File: src/rtl/booth_radix4_mult.sv
// booth_radix4_mult: iterative radix-4 Booth multiplier, two multiplier bits
// retired per clock, start/busy/done handshake with back-to-back restart.
// Optional feature macro: BOOTH_UNSIGNED_MODE_EN adds the signed_op port and
// zero-extended (unsigned) operation with one extra Booth digit.
module booth_radix4_mult #(
    parameter int WIDTH = 8
) (
    input  logic               clk,
    input  logic               rst,
    input  logic               start,
    input  logic [WIDTH-1:0]   multA,
    input  logic [WIDTH-1:0]   multB,
`ifdef BOOTH_UNSIGNED_MODE_EN
    input  logic               signed_op,
`endif
    output logic               busy,
    output logic               done,
    output logic [2*WIDTH-1:0] product
);

    // A carries two guard bits over the extended operand so +/-2M cannot overflow
    localparam int AW = WIDTH + 4;
    localparam int QW = WIDTH + 2;
    localparam int FW = AW + QW + 1;
    localparam int NS = WIDTH / 2;
    localparam int NU = WIDTH / 2 + 1;
    localparam int CW = $clog2(NU + 1);

    localparam logic [1:0] S_IDLE = 2'd0;
    localparam logic [1:0] S_RUN  = 2'd1;
    localparam logic [1:0] S_DONE = 2'd2;

    logic [1:0]         state_q, state_d;
    logic [AW-1:0]      a_q;
    logic [QW-1:0]      q_q;
    logic               qm1_q;
    logic [QW-1:0]      m_q;
    logic [CW-1:0]      cnt_q;
    logic [2*WIDTH-1:0] prod_q;
`ifdef BOOTH_UNSIGNED_MODE_EN
    logic               uns_q;
`endif

    logic               accept;
    logic               last_iter;
    logic [CW-1:0]      last_cnt;
    logic [QW-1:0]      m_ext, q_ext;
    logic [AW-1:0]      m_w, m2_w, addend, a_sum;
    logic [FW-1:0]      full_w, sh_w;
    logic [2*WIDTH-1:0] prod_nx;

    // A start is honoured only when no operation is iterating
    assign accept    = start && (state_q != S_RUN);
    assign last_iter = (state_q == S_RUN) && (cnt_q == last_cnt);

    // Operand extension: sign-extend by default, zero-extend for unsigned ops
    always_comb begin
        m_ext = {{2{multA[WIDTH-1]}}, multA};
        q_ext = {{2{multB[WIDTH-1]}}, multB};
`ifdef BOOTH_UNSIGNED_MODE_EN
        if (!signed_op) begin
            m_ext = {2'b00, multA};
            q_ext = {2'b00, multB};
        end
`endif
    end

    // Unsigned ops need one more digit to consume the zero-extension bits
`ifdef BOOTH_UNSIGNED_MODE_EN
    assign last_cnt = uns_q ? CW'(NU - 1) : CW'(NS - 1);
`else
    assign last_cnt = CW'(NS - 1);
`endif

    // Booth digit select and accumulate, then arithmetic shift by two
    always_comb begin
        m_w  = {{2{m_q[QW-1]}}, m_q};
        m2_w = m_w << 1;
        case ({q_q[1:0], qm1_q})
            3'b001, 3'b010: addend = m_w;
            3'b011:         addend = m2_w;
            3'b100:         addend = -m2_w;
            3'b101, 3'b110: addend = -m_w;
            default:        addend = '0;
        endcase
        a_sum  = a_q + addend;
        full_w = {a_sum, q_q, qm1_q};
        sh_w   = $signed(full_w) >>> 2;
    end

    // After the final shift the product sits two bits higher in {A,Q} when
    // only WIDTH/2 digits were retired (Q still holds its two extension bits)
`ifdef BOOTH_UNSIGNED_MODE_EN
    assign prod_nx = uns_q ? sh_w[2*WIDTH:1] : sh_w[2*WIDTH+2:3];
`else
    assign prod_nx = sh_w[2*WIDTH+2:3];
`endif

    // Next-state logic for IDLE -> RUN -> DONE, with restart from DONE
    always_comb begin
        state_d = state_q;
        case (state_q)
            S_IDLE:  if (start) state_d = S_RUN;
            S_RUN:   if (cnt_q == last_cnt) state_d = S_DONE;
            S_DONE:  state_d = start ? S_RUN : S_IDLE;
            default: state_d = S_IDLE;
        endcase
    end

    // State register
    always_ff @(posedge clk or negedge rst) begin
        if (!rst) state_q <= S_IDLE;
        else      state_q <= state_d;
    end

    // Datapath: load on accept, iterate in RUN, capture product on the last step
    always_ff @(posedge clk or negedge rst) begin
        if (!rst) begin
            a_q    <= '0;
            q_q    <= '0;
            qm1_q  <= 1'b0;
            m_q    <= '0;
            cnt_q  <= '0;
            prod_q <= '0;
`ifdef BOOTH_UNSIGNED_MODE_EN
            uns_q  <= 1'b0;
`endif
        end else if (accept) begin
            a_q    <= '0;
            q_q    <= q_ext;
            qm1_q  <= 1'b0;
            m_q    <= m_ext;
            cnt_q  <= '0;
`ifdef BOOTH_UNSIGNED_MODE_EN
            uns_q  <= ~signed_op;
`endif
        end else if (state_q == S_RUN) begin
            a_q   <= sh_w[FW-1:QW+1];
            q_q   <= sh_w[QW:1];
            qm1_q <= sh_w[0];
            cnt_q <= cnt_q + CW'(1);
            if (last_iter) prod_q <= prod_nx;
        end
    end

    assign busy    = (state_q == S_RUN);
    assign done    = (state_q == S_DONE);
    assign product = prod_q;

endmodule

File: config.mk
export PLATFORM = ihp-sg13g2
export DESIGN_NAME = booth_radix4_mult
export DESIGN_NICKNAME = d
export VERILOG_FILES = /design/src/rtl/booth_radix4_mult.sv
export SDC_FILE = /design/constraint.sdc
export NUM_CORES = 1
export LEC_CHECK = 0
export BUFFER_PORTS_ARGS = -buffer_cell sg13g2_buf_2
export CAP_MARGIN = 20
export CORE_MARGIN = 35
export CORE_UTILIZATION = 39
export CTS_CLUSTER_SIZE = 6
export DETAILED_ROUTE_END_ITERATION = 12
export GPL_TIMING_DRIVEN = 0
export PLACE_DENSITY = 0.67
export REMOVE_ABC_BUFFERS = 1
export SYNTH_ARGS = -nofsm -noshare
export SYNTH_HDL_FRONTEND = slang
export SYNTH_SLANG_ARGS = --single-unit
File: constraint.sdc
create_clock -name clk -period 4.8 [get_ports clk]
set_input_delay 0.48 -clock clk [delete_from_list [all_inputs] [get_ports clk]]
set_output_delay 0.48 -clock clk [all_outputs]
set_load 0.01 [all_outputs]
File: ihp-sg13g2_excerpts/config.mk
# Excerpt of ihp-sg13g2/config.mk
# A value set with ?= is a default, which the design's own settings replace.
export DONT_USE_CELLS += \
sg13g2_lgcp_1 \
sg13g2_sighold \
sg13g2_slgcp_1 \
sg13g2_dfrbp_2
export IO_PLACER_V ?= Metal2
export IO_PLACER_H ?= Metal3
export CORE_MARGIN ?= 17.5
export PLACE_DENSITY ?= 0.65
export MIN_ROUTING_LAYER    ?= Metal2
export MAX_ROUTING_LAYER    ?= Metal5
File: ihp-sg13g2_excerpts/tech.lef
# Excerpt of ihp-sg13g2/lef/sg13g2_tech.lef
LAYER Metal2
  TYPE ROUTING ;
  DIRECTION VERTICAL ;
  PITCH 0.48 ;
  WIDTH 0.20 ;
END Metal2
LAYER Metal3
  TYPE ROUTING ;
  DIRECTION HORIZONTAL ;
  PITCH 0.42 ;
  WIDTH 0.20 ;
END Metal3
LAYER Metal4
  TYPE ROUTING ;
  DIRECTION VERTICAL ;
  PITCH 0.48 ;
  WIDTH 0.20 ;
END Metal4
LAYER Metal5
  TYPE ROUTING ;
  DIRECTION HORIZONTAL ;
  PITCH 0.42 ;
  WIDTH 0.20 ;
END Metal5
# Excerpt of ihp-sg13g2/lef/sg13g2_stdcell.lef
SITE CoreSite
  CLASS CORE ;
  SIZE 0.48 BY 3.78 ;
END CoreSite
File: ihp-sg13g2_excerpts/setRC.tcl
# Excerpt of ihp-sg13g2/setRC.tcl
# kohm/um and pF/um, for estimates until the routed wires are extracted.
set_layer_rc -layer Metal2 -resistance 2.53519E-03 -capacitance 1.69121E-04
set_layer_rc -layer Metal3 -resistance 1.54329E-03 -capacitance 1.82832E-04
set_layer_rc -layer Metal4 -resistance 6.31424E-04 -capacitance 1.66454E-04
set_layer_rc -layer Metal5 -resistance 6.84051E-04 -capacitance 8.57431E-05
set_wire_rc -signal -resistance 2.07259E-03 -capacitance 1.73072E-04
set_wire_rc -clock -resistance 2.48603E-03 -capacitance 1.44812E-04
File: ihp-sg13g2_excerpts/cells.lib
/* Parts of the Liberty data used for synthesis and timing (excerpt, values as in the source).
   Cells: for some kinds of gate, the type with the most instances after synthesis of the first run.
   It also covers part of the worst setup path after layout of the first run. Some of that path's
   arcs have their delay table, in full. The other tables are samples, cut to their first index
   points. Everything else is left out. */
/* ihp-sg13g2/lib/sg13g2_stdcell_typ_1p20V_25C.lib */
library (sg13g2_stdcell_typ_1p20V_25C) {
  delay_model : table_lookup;
  capacitive_load_unit (1,pf);
  leakage_power_unit : "1pW";
  time_unit : "1ns";
  voltage_unit : "1V";
  nom_temperature : 25;
  nom_voltage : 1.2;
  operating_conditions (sg13g2_stdcell_typ_1p20V_25C) {
    process : 1;
    temperature : 25;
    voltage : 1.2;
  }
  lu_table_template (TIMING_DELAY_7x7ds1) {
    variable_1 : input_net_transition;
    variable_2 : total_output_net_capacitance;
  }
  power_lut_template (passive_POWER_7x1ds1) {
    variable_1 : input_transition_time;
  }
  cell (sg13g2_a21oi_1) {
    area : 9.072;
    cell_leakage_power : 114.477;
    pin (Y) {
      direction : "output";
      function : "!((A1*A2)+B1)";
    }
    pin (A1) {
      direction : "input";
      capacitance : 0.00301392;
      rise_capacitance : 0.00298592;
      fall_capacitance : 0.00304192;
    }
    pin (A2) {
      direction : "input";
      capacitance : 0.00304949;
      rise_capacitance : 0.00309582;
      fall_capacitance : 0.00300316;
    }
    pin (B1) {
      direction : "input";
      capacitance : 0.00287829;
      rise_capacitance : 0.0029488;
      fall_capacitance : 0.00280779;
    }
  }
  cell (sg13g2_buf_2) {
    area : 9.072;
    pin (X) {
      direction : "output";
      function : "A";
      timing () {
        related_pin : "A";
        timing_sense : positive_unate;
        timing_type : combinational;
        cell_rise (TIMING_DELAY_7x7ds1) {
          index_1 ("0.0186, 0.0966, 0.174, 0.3294, 0.6408, 1.263, 2.5074");
          index_2 ("0.001, 0.0468, 0.078, 0.1296, 0.216, 0.36, 0.6");
          values ( \
            "0.0560683, 0.126202, 0.169967, 0.241918, 0.362315, 0.562233, 0.895548", \
            "0.0935084, 0.164723, 0.20844, 0.280341, 0.400506, 0.601202, 0.934418", \
            "0.117733, 0.190429, 0.234213, 0.306203, 0.42641, 0.626761, 0.960431", \
            "0.152792, 0.229717, 0.272788, 0.344359, 0.46425, 0.664215, 0.997503", \
            "0.200937, 0.287749, 0.330368, 0.401223, 0.520785, 0.719891, 1.05289", \
            "0.26609, 0.368462, 0.411913, 0.48229, 0.601108, 0.800279, 1.13212", \
            "0.354724, 0.48041, 0.528316, 0.600564, 0.719995, 0.917843, 1.24889" \
          );
        }
      }
    }
    pin (A) {
      direction : "input";
      capacitance : 0.00261926;
      rise_capacitance : 0.002663;
      fall_capacitance : 0.00257552;
    }
  }
  cell (sg13g2_dfrbpq_1) {
    area : 48.9888;
    cell_leakage_power : 510.516;
    pin (Q) {
      direction : "output";
      function : "IQ";
      timing () {
        related_pin : "CLK";
        timing_sense : non_unate;
        timing_type : rising_edge;
        cell_rise (TIMING_DELAY_7x7ds1) {
          index_1 ("0.0186, 0.0966, 0.174, 0.3294, 0.6408, 1.263, 2.5074");
          index_2 ("0.001, 0.0234, 0.039, 0.0648, 0.108, 0.18, 0.3");
          values ( \
            "0.156312, 0.221556, 0.264872, 0.336742, 0.456284, 0.655461, 0.98727", \
            "0.193883, 0.259702, 0.303134, 0.374646, 0.494267, 0.693571, 1.02603", \
            "0.219552, 0.28525, 0.328671, 0.400172, 0.519756, 0.718981, 1.05283", \
            "0.258003, 0.323679, 0.367198, 0.438686, 0.558207, 0.75734, 1.0894", \
            "0.313349, 0.378983, 0.422406, 0.494019, 0.613563, 0.812697, 1.14462", \
            "0.389671, 0.455303, 0.498808, 0.570266, 0.689911, 0.889149, 1.22102", \
            "0.492522, 0.55849, 0.601935, 0.673454, 0.793027, 0.992345, 1.32417" \
          );
        }
      }
    }
    pin (CLK) {
      direction : "input";
      capacitance : 0.00276968;
      rise_capacitance : 0.00296935;
      fall_capacitance : 0.00253673;
      internal_power () {
        rise_power (passive_POWER_7x1ds1) {
          index_1 ("0.0186, 0.0966, 0.174");
          values ( \
            "0.0110468, 0.0106605, 0.0106869" \
          );
        }
      }
    }
    pin (D) {
      direction : "input";
      capacitance : 0.00141962;
      rise_capacitance : 0.00140953;
      fall_capacitance : 0.00142972;
    }
    pin (RESET_B) {
      direction : "input";
      capacitance : 0.00508666;
      rise_capacitance : 0.00509659;
      fall_capacitance : 0.00507838;
    }
    ff (IQ,IQN) {
      clear : "RESET_B'";
      clocked_on : "CLK";
      next_state : "D";
    }
  }
  cell (sg13g2_inv_1) {
    area : 5.4432;
    pin (Y) {
      direction : "output";
      function : "!(A)";
      timing () {
        related_pin : "A";
        timing_sense : negative_unate;
        timing_type : combinational;
        cell_rise (TIMING_DELAY_7x7ds1) {
          index_1 ("0.0186, 0.0966, 0.174, 0.3294, 0.6408, 1.263, 2.5074");
          index_2 ("0.001, 0.0234, 0.039, 0.0648, 0.108, 0.18, 0.3");
          values ( \
            "0.0205647, 0.0848969, 0.128137, 0.199515, 0.318905, 0.518173, 0.849492", \
            "0.0398334, 0.127379, 0.172342, 0.243951, 0.363448, 0.563548, 0.894211", \
            "0.0494593, 0.16103, 0.211237, 0.285953, 0.405855, 0.604919, 0.93662", \
            "0.06145, 0.213087, 0.276414, 0.363301, 0.491278, 0.693125, 1.02497", \
            "0.0755205, 0.288689, 0.374069, 0.487653, 0.64212, 0.86334, 1.20383", \
            "0.0904964, 0.386189, 0.508826, 0.663145, 0.869187, 1.1435, 1.52963", \
            "0.103076, 0.507299, 0.680755, 0.904929, 1.19043, 1.56201, 2.05537" \
          );
        }
      }
    }
    pin (A) {
      direction : "input";
      capacitance : 0.00286745;
      rise_capacitance : 0.0029192;
      fall_capacitance : 0.00281571;
    }
  }
  cell (sg13g2_nand2_1) {
    area : 7.2576;
    cell_leakage_power : 81.2456;
    pin (Y) {
      direction : "output";
      function : "!(A*B)";
    }
    pin (A) {
      direction : "input";
      capacitance : 0.00288593;
      rise_capacitance : 0.00292764;
      fall_capacitance : 0.00284422;
    }
    pin (B) {
      direction : "input";
      capacitance : 0.00297812;
      rise_capacitance : 0.00309603;
      fall_capacitance : 0.0028602;
    }
  }
  cell (sg13g2_o21ai_1) {
    area : 9.072;
    cell_leakage_power : 126.64;
    pin (Y) {
      direction : "output";
      function : "!((A1+A2)*B1)";
    }
    pin (A1) {
      direction : "input";
      capacitance : 0.00337155;
      rise_capacitance : 0.00346418;
      fall_capacitance : 0.00327892;
    }
    pin (A2) {
      direction : "input";
      capacitance : 0.0033406;
      rise_capacitance : 0.00352754;
      fall_capacitance : 0.00315366;
    }
    pin (B1) {
      direction : "input";
      capacitance : 0.00320963;
      rise_capacitance : 0.00329962;
      fall_capacitance : 0.00311964;
    }
  }
}
Cells and area after synthesis of the first run, for the excerpt's cell types
cells by type
  cell                           count  area of all instances (um^2)
  dfrbpq_1                       49     2400.5
  o21ai_1                        49     444.5
  nand2_1                        42     304.8
  a21oi_1                        19     172.4
  inv_1                          13     70.8
  buf_2                          4      36.3
  types not in the excerpt (26)  171    1964.7
  all cells                      347    5393.9

Slew, load and delay along the final worst setup path of the first run
Loads are pin plus wire capacitance. Wire resistance can move a delay away from a plain table lookup.

start of the path
  kind = reg-to-output
  clock arrival at the launching flip-flop = 0.2349 ns

arc by arc
  cell      timing arc  transitions   input wire delay (ns)  input transition (ns)  fanout  load (pF)  cell delay (ns)
  dfrbpq_1  CLK -> Q    rise -> rise  0.0000                 0.0478                 3       0.0141     0.2086
  nand2b_1  B -> Y      rise -> fall  0.0002                 0.0659                 2       0.0102     0.0941
  buf_1     A -> X      fall -> fall  0.0001                 0.0741                 8       0.0350     0.1580
  buf_1     A -> X      fall -> fall  0.0004                 0.1138                 6       0.0304     0.1622
  buf_1     A -> X      fall -> fall  0.0003                 0.1005                 8       0.0391     0.1779
  inv_1     A -> Y      fall -> rise  0.0008                 0.1262                 1       0.0025     0.0500
  buf_1     A -> X      rise -> rise  0.0000                 0.0387                 8       0.0404     0.1713
  buf_1     A -> X      rise -> rise  0.0006                 0.1698                 5       0.0287     0.1841
  buf_1     A -> X      rise -> rise  0.0008                 0.1237                 8       0.0350     0.1888
  buf_2     A -> X      rise -> rise  0.0005                 0.1482                 1       0.0169     0.1346

end of the path
  arrival time = 1.7686 ns
  data required time = 4.3200 ns
  path slack = 2.5514 ns

==> results of run 1 <==
state kept, by name (all words and copies together) (netlist names):
| name | flops |
|---|---|
| a_q | 9 |
| product | 16 |
| cnt_q | 3 |
| state_q | 2 |
| q_q | 10 |
| qm1_q | 1 |
| m_q | 8 |
worst max-delay path, cell delays in order (launching register included):
cell and delay, ns:
dfrbpq_1 0.21, nand2b_1 0.09, buf_1 0.16, buf_1 0.16
buf_1 0.18, inv_1 0.05, buf_1 0.17, buf_1 0.18
buf_1 0.19, buf_2 0.13
routing by layer:
| metal | share of wire [%] | vias to the layer above | GRT usage (%) |
|---|---|---|---|
| Metal1 | - | 1389 | - |
| Metal2 | 56 | 1196 | 10.8 |
| Metal3 | 42 | 32 | 6.44 |
| Metal4 | 2.0 | 0 | 0.0608 |
| Metal5 | 0 | - | 0 |
worst paths after layout:
path,from,endpoint
max,state_q[0],busy
min,product[10],product[10]
max reg2reg,q_q[0],product[14]
min reg2reg,product[10],product[10]
max in group asynchronous,rst,q_q[0]
min in group asynchronous,rst,state_q[1]
through the flow:
| step | hold slack (ns) | total power, W | instance area [um2] | setup slack (ns) | cells |
|---|---|---|---|---|---|
| 2_1_floorplan | 0.260 | 0.00154 | 5190 | 2.82 | 326 |
| 3_3_place_gp | 0.274 | 0.00175 | 5510 | 2.12 | 362 |
| 3_5_place_dp | 0.277 | 0.00183 | 5800 | 2.59 | 402 |
| 4_1_cts | 0.294 | 0.00201 | 5970 | 2.51 | 418 |
| 5_1_grt | 0.312 | 0.00214 | 5970 | 2.33 | 418 |
| 6_report | 0.290 | 0.00200 | 5970 | 2.55 | 418 |
area by class of cell:
cell class | count | area [um2] | share of cell area [%]
Multi-Input combinational cell | 264 | 2720 | 45.5
Timing Repair Buffer | 76 | 617 | 10.3
Sequential cell | 49 | 2400 | 40.2
Clock buffer | 9 | 131 | 2.19
Clock inverter | 7 | 38.1 | 0.638
Inverter | 13 | 70.8 | 1.18
synthesized netlist by cell type, drive strengths merged:
library cell | instances | share of area (%)
inv | 13 | 1.3
buf | 21 | 3.8
nand2b | 12 | 2.0
nand2 | 42 | 5.7
nand4 | 4 | 0.81
a221oi | 5 | 1.3
and3 | 1 | 0.24
a21oi | 19 | 3.2
and2 | 5 | 0.87
nand3 | 14 | 2.4
nor3 | 9 | 1.5
nor2 | 16 | 2.2
nor4 | 4 | 1.0
a22oi | 8 | 1.6
mux2 | 15 | 5.0
a21o | 12 | 2.9
or4 | 2 | 0.54
or3 | 4 | 0.94
xor2 | 7 | 1.9
xnor2 | 12 | 3.2
nor2b | 10 | 1.7
dfrbpq | 49 | 45
nand3b | 11 | 2.6
o21ai | 49 | 8.2
or2 | 3 | 0.50
kinds of logic after synthesis:
family	after synthesis	share of synthesized area (%)
AO/OA/AOI/OAI	93	17.3
XOR/XNOR	19	5.11
buffers and inverters	34	5.15
flip-flops	49	44.5
multiplexers	15	5.05
AND/OR/NAND/NOR	137	22.9
where the power goes:
| group | total (W) | switching [W] | internal (W) |
|---|---|---|---|
| sequential | 0.000923 | 0.0000924 | 0.000830 |
| combinational | 0.000904 | 0.000516 | 0.000388 |
| clock | 0.000175 | 0.000101 | 0.0000737 |
cell usage in the layout (no fill, tap or decap), types with 2 or more instances in the layout:
cell type  instances
or3_1              4
nor3_1             9
or4_1              2
nand2_1           42
a22oi_1            8
and2_1             4
o21ai_1           49
nor2b_1           10
inv_1             20
a221oi_1           5
dfrbpq_1          49
mux2_1            15
buf_4              9
nand3b_1          11
nand3_1           14
buf_2             36
a21o_1            11
nand4_1            4
buf_1             40
xnor2_1           12
nor2_1            15
a21oi_1           19
xor2_1             7
nor4_1             3
or2_1              3
nand2b_1          12
==> out/metrics.cfg, run 1 <==
[pwr]
ir_drop_uv = 2980
p_leak_nw = 482
powerDensity_nw_per_um2 = 335

[sta]
worstMarginPinSlew_ns = 0.334
hold_viol = 0
fmax_mhz = 445
rsz0062_at_grt = no
period_needed_ns = 2.25
fin_skew_ns = 0.00901
slew_viol_final = 0
post-route-period-util_pct = 46.8
timing.setup.tns_ns = 0
drv_fanout = 0
finalSetupViolations = 0
max-slew-margin-rel_pct = 86.7

[final_layout]
fillers = 822
nNetsFinal = 432
drive_above_1_share_pct = 11.7
area_growth_pct = 10.7
antenna_cells = 0
final_core_util_pct = 45.0

[route]
wl_metal3_um = 4720
vias_per_cell = 6.26
wl_um = 11100
num_vias = 2617
drt_pass1_iterations = 4
ant_nets = 0
metal2_length_um = 6190
drtIter0Drc = 112
wl_metal4_um = 220
wl_per_cell_um = 26.6
drc_errors = 0

[floorplan]
die_h_um = 188
initial_utilization_pct = 40.6
core-area_um2 = 13300
rows = 30
n_tap_cell = 0
die_area_um2 = 35200
die_x_um = 188
io_pins = 37

[clocking]
cts_buffers = 9
postCtsSetupRepairBufs = 0
ctsHtreeMaxLevel = 3
hold_buffers = 0
cts_resized = 0
clockBufferDepth = 2
clk_pin_slew_worst_paths_ns = 0.05
numClockSinks = 49
cts_tree = built
root_buffer = buf_4
clk_latency_ns = 0.24

[worst_setup_path]
crit_type = register to output pin
cp-start-kind = register
ff2ff_setup_slack_ns = 2.57
r2r_cells = 11
cp_data_arrival_time_ns = 1.77
path_max_fanout = 8
worstPathRequired_ns = 4.32
cp-end-kind = output pin

[yosys]
syn_area_um2 = 5390
syn_avg_cell_area_um2 = 15.5
synth_warnings = 1
yosysSeqAreaShare_pct = 44.5
synth_cells = 347
synth-seq-cells = 49
synth_cell_types = 32

[global_routing]
grt_max_degree = 9
grt_pass1_wl_um = 17300
antenna_found_initial = 0
grt_overflow = 0
grt_usage_pct = 4.20
grt_pass1_vias = 2631

[placed_design]
dpl.hpwl_um = 8610
portBuffers = 36
finalWeightedCongestion = 0.494

[worst_hold_path]
holdCritPathClass = register to register
min_delay_path_depth = 2

[job]
cap_violations = 0

[run_status]
outcome = finished clean

(Power assumes the default switching activity.)
==> run 2: changes to the inputs <==
Clock period 4.8 ns to 2.1 ns, I/O delays scaled along.
==> out/metrics.cfg, run 2 (synthesis gave the netlist of run 1 again) <==
[run_status]
outcome = finished clean

[clocking]
clk_pin_slew_worst_paths_ns = 0.06  ; about the same
root_buffer = buf_4
clk_latency_ns = 0.24  ; about the same
hold_buffers = 0  ; unchanged
numClockSinks = 49  ; unchanged
cts_buffers = 9  ; unchanged
cts_tree = built
ctsHtreeMaxLevel = 3  ; unchanged
clockBufferDepth = 2  ; unchanged

[route]
wl_um = 11500  ; +3.4%
vias_per_cell = 6.19  ; -1.2%
ant_nets = 0  ; unchanged
drc_errors = 0  ; unchanged
drt_pass1_iterations = 4  ; unchanged
num_vias = 2716  ; +3.8%
drtIter0Drc = 143  ; +28%
wl_per_cell_um = 26.2  ; -1.6%

[sta]
hold_ws_ns = 0.152  ; -0.138 ns
drv_fanout = 0  ; unchanged
finalSetupViolations = 0  ; unchanged
hold_viol = 0  ; unchanged
max-slew-margin-rel_pct = 86.4  ; -0.27 points
period_needed_ns = 1.97
worstMarginPinSlew_ns = 0.341  ; +0.00685 ns
fmax_mhz = 509
rsz0062_at_grt = no
post-route-period-util_pct = 93.6
timing.setup.tns_ns = 0  ; unchanged
slew_viol_final = 0  ; unchanged
fin_skew_ns = 0.0109  ; +0.00188 ns

[worst_setup_path]
crit_chain = buf_8 -> or4_1 -> and3_1 -> a221oi_1 -> nand3b_1 -> nand3b_1 -> a21o_2 -> a22oi_1 -> nor4_2 -> nand4_1 -> nand3_1
cp-start-kind = register
path_max_fanout = 7  ; -1
cp_common_cell = nand3b_1
cpPeakStageDelay_ns = 0.23  ; +0.02 ns
crit_type = register to register
crit_family = simple AND/OR/NAND/NOR gates
cp-end-kind = register
path_buf_inv = 1  ; -7
crit_slowest_cell = or4_1
worstPathRequired_ns = 2.21  ; -2.11 ns
cp_data_arrival_time_ns = 2.08  ; +0.31 ns

[global_routing]
grt_pass1_wl_um = 17700  ; +2.3%
grt_overflow = 0  ; unchanged
grt_max_degree = 9  ; unchanged
antenna_found_initial = 0  ; unchanged
grt_usage_pct = 4.29  ; +0.089 points
grt_pass1_vias = 2705  ; +2.8%

[floorplan]
die_x_um = 188  ; unchanged
initial_utilization_pct = 40.6  ; unchanged
core-area_um2 = 13300  ; unchanged
die_h_um = 188  ; unchanged
io_pins = 37  ; unchanged
n_tap_cell = 0  ; unchanged
rows = 30  ; unchanged
die_area_um2 = 35200  ; unchanged

[placed_design]
finalWeightedCongestion = 0.494  ; unchanged
portBuffers = 36  ; unchanged
dp.cells = 402  ; unchanged
dpl.hpwl_um = 8610  ; unchanged

[final_layout]
largest_reg_flops = 16  ; unchanged
final_core_util_pct = 47.1  ; +2.1 points
final_cell_mix = o21ai_1, buf_2, dfrbpq_1
fin_cells = 439  ; +5.0%
fillers = 809  ; -1.6%
drive_above_1_share_pct = 17.3  ; +5.6 points
final_common_cell = o21ai_1
nNetsFinal = 453  ; +4.9%
antenna_cells = 0  ; unchanged
area_growth_pct = 16.0

[pwr]
ir_drop_uv = 8400  ; +180%
powerDensity_nw_per_um2 = 768  ; +130%
p_leak_nw = 468  ; -2.9%

[job]
cap_violations = 0  ; unchanged

[worst_hold_path]
holdCritPathClass = primary input to register

## run 2: changes by cell type in the layout (fill, tap and decap cells not counted), sizes merged
cell	before	now
buf	85	106
## run 2: where the power goes
| group | switching, W | internal, W | total [W] |
|---|---|---|---|
| registers | 0.000210 | 0.00190 | 0.00211 |
| logic | 0.00125 | 0.00104 | 0.00229 |
| clock network | 0.000229 | 0.000168 | 0.000398 |
| total | 0.00169 | 0.00312 | 0.00481 |
## run 2: metrics by stage
step / setup WS, ns / cell area (um2) / power (W)
2_1_floorplan: 0.117 / 5190 / 0.00352
3_3_place_gp: -0.579 / 5510 / 0.00401
3_5_place_dp: -0.113 / 5800 / 0.00419
4_1_cts: 0.0204 / 6080 / 0.00468
5_1_grt: 0.00580 / 6260 / 0.00514
6_report: 0.134 / 6260 / 0.00481
## run 2: cell type report
type / instances / area, um2 / share of cell area (%)
clock buffers: 9 / 131 / 2.09
clock inverters: 7 / 38.1 / 0.609
inverters: 13 / 72.6 / 1.16
multi-input cells: 264 / 2740 / 43.8
flip-flops and latches: 49 / 2410 / 38.5
repair buffers: 97 / 865 / 13.8
## run 2: worst paths after layout
path / from / to / slack (ns) / cells past startpoint
worst min-delay path: multA[5] / m_q[5] / 0.15 / 2
min in group asynchronous: rst / state_q[1] / 0.38 / 3
worst min register to register: product[8] / product[8] / 0.29 / 2
worst max-delay path: m_q[0] / a_q[10] / 0.13 / 11
worst max register to register: m_q[0] / a_q[10] / 0.13 / 11
max in group asynchronous: rst / product[12] / 1.32 / 4
## run 2: worst register-to-register path, stage delays in order, from the launching register on
cell and delay, ns:
dfrbpq_2 0.20, buf_8 0.08, or4_1 0.24, and3_1 0.10
a221oi_1 0.19, nand3b_1 0.22, nand3b_1 0.11, a21o_2 0.15
a22oi_1 0.09, nor4_2 0.22, nand4_1 0.19, nand3_1 0.08
## run 2: what timing repair did
| action | CTS | global route |
|---|---|---|
| setup endpoints to repair | 12 | 15 |
| resized for setup | 8 | 23 |
| setup buffers | 10 | 14 |
| pin swaps | 2 | 10 |
## run 2: metal layers
metal / wire [um] / up-vias / track usage [%]
Metal1: - / 1437 / -
Metal2: 6230 / 1223 / 10.9
Metal3: 4860 / 56 / 6.53
Metal4: 413 / 0 / 0.194
Metal5: 0 / - / 0
==> run 3: changes to the inputs <==
Settings changed: BUFFER_PORTS_ARGS -buffer_cell sg13g2_buf_2 to -buffer_cell sg13g2_buf_1.
==> out/metrics.cfg, run 3 (synthesis gave the netlist of run 1 again) <==
[final_layout]
area_growth_pct = 11.7
multi_input_area_um2 = 2730  ; -0.33%
drive_above_1_share_pct = 7.76  ; -9.5 points
largest_reg_flops = 16  ; unchanged
nNetsFinal = 439  ; -3.1%
antenna_cells = 0  ; unchanged
final_common_cell = buf_1
seq_area_um2 = 2410  ; about the same
final_core_util_pct = 45.4  ; -1.7 points
final_cell_mix = buf_1, o21ai_1, dfrbpq_1
fillers = 843  ; +4.2%

[route]
vias_per_cell = 6.23  ; +0.71%
drc_errors = 0  ; unchanged
wl_per_cell_um = 26.4  ; +0.82%
drt_pass1_iterations = 4  ; unchanged
drtIter0Drc = 82  ; -43%
num_vias = 2648  ; -2.5%
ant_nets = 0  ; unchanged
wl_um = 11200  ; -2.4%

[floorplan]
die_area_um2 = 35200  ; unchanged
rows = 30  ; unchanged
initial_utilization_pct = 40.6  ; unchanged
io_pins = 37  ; unchanged
core-area_um2 = 13300  ; unchanged
die_x_um = 188  ; unchanged
die_h_um = 188  ; unchanged
n_tap_cell = 0  ; unchanged

[worst_setup_path]
cpPeakStageDelay_ns = 0.25  ; +0.02 ns
cp-end-kind = register
worstPathRequired_ns = 2.21  ; about the same
cp_common_cell = nand3b_1
cp-start-kind = register
crit_type = register to register
crit_slowest_cell = dfrbpq_2
path_max_fanout = 8  ; +1
crit_chain = or2_1 -> buf_2 -> o21ai_1 -> a221oi_1 -> nand3b_1 -> nand3b_1 -> a21o_2 -> a22oi_1 -> nor4_2 -> nand4_1 -> nand3_1
cp_data_arrival_time_ns = 2.07  ; about the same

[job]
cap_violations = 0  ; unchanged

[sta]
fin_skew_ns = 0.0105  ; -0.000403 ns
fmax_mhz = 509  ; about the same
timing.setup.tns_ns = 0  ; unchanged
post-route-period-util_pct = 93.6  ; about the same
hold_viol = 0  ; unchanged
period_needed_ns = 1.96  ; -0.00127 ns
finalSetupViolations = 0  ; unchanged
rsz0062_at_grt = no
max-slew-margin-rel_pct = 85.4  ; -1.0 points
drv_fanout = 0  ; unchanged
slew_viol_final = 0  ; unchanged
worstMarginPinSlew_ns = 0.367  ; +0.0261 ns
worst_slack_ns = 0.135  ; +0.00127 ns

[pwr]
p_leak_nw = 473  ; +1.1%
finalPower_w = 0.00461  ; -4.1%
ir_drop_uv = 6490  ; -23%
powerDensity_nw_per_um2 = 765  ; -0.40%

[run_status]
outcome = finished clean

[global_routing]
grt_overflow = 0  ; unchanged
antenna_found_initial = 0  ; unchanged
grt_usage_pct = 4.22  ; -0.075 points
grt_pass1_vias = 2633  ; -2.7%
grt_max_degree = 9  ; unchanged
grt_pass1_wl_um = 17500  ; -1.4%

[clocking]
cts_buffers = 9  ; unchanged
cts_tree = built
numClockSinks = 49  ; unchanged
ctsHtreeMaxLevel = 3  ; unchanged
clockBufferDepth = 2  ; unchanged
clk_pin_slew_worst_paths_ns = 0.06  ; about the same
root_buffer = buf_4
clk_latency_ns = 0.23  ; about the same

[placed_design]
pre_cts_ws_ns = -0.137  ; -0.0234 ns
dpl.hpwl_um = 8710  ; +1.1%
portBuffers = 36  ; unchanged
finalWeightedCongestion = 0.495  ; +0.20%

[worst_hold_path]
holdCritPathClass = primary input to register

run 3: per-stage QoR:
step,cell area [um2],hold WS (ns),cells
2_1_floorplan,5190,0.260,326
3_3_place_gp,5450,0.273,362
6_report,6030,0.160,425
5_1_grt,6030,0.129,425
3_5_place_dp,5740,0.275,402
4_1_cts,5930,0.143,419
run 3: worst paths after layout:
kind | start | end | slack (ns) | cells past startpoint
worst max register to register | qm1_q | a_q[10] | 0.14 | 11
min in group asynchronous | rst | state_q[1] | 0.39 | 3
max in group asynchronous | rst | product[12] | 1.30 | 4
worst min-delay path | multA[1] | m_q[1] | 0.16 | 2
worst min register to register | product[11] | product[11] | 0.29 | 2
worst max-delay path | qm1_q | a_q[10] | 0.14 | 11
run 3: layout make-up:
type	instances	share of cell area [%]
Clock buffer	9	2.17
Clock inverter	7	0.632
Inverter	13	1.23
Multi-Input combinational cell	264	45.4
Sequential cell	49	39.9
Timing Repair Buffer	83	10.7
run 3: repair_timing:
action                                  4_1_cts  5_1_grt
hold buffers                                  0        0
setup buffers                                 2        7
gates cloned                                  0        0
pin swaps                                     3       12
endpoints found under the setup margin       12       15
resized for setup                             5       17
run 3: report_power, final:
group	total (W)	switching (W)	internal, W
Clock	0.000396	0.000227	0.000169
Combinational	0.00210	0.00118	0.000912
Sequential	0.00212	0.000213	0.00190
Total	0.00461	0.00162	0.00298
run 3: per-layer routing:
metal	track usage [%]	vias to the layer above	routed length, um
Metal1	-	1397	-
Metal2	10.7	1187	6060
Metal3	6.62	64	4800
Metal4	0	0	366
Metal5	0	-	0
run 3: critical path, delay by kind of cell (launching register included):
kind                   cells  cell delay (ns)
DFF                        1             0.25
AOI/OAI and AO/OA          4             0.53
and+or+nand+nor            6             0.91
buffers and inverters      1             0.14
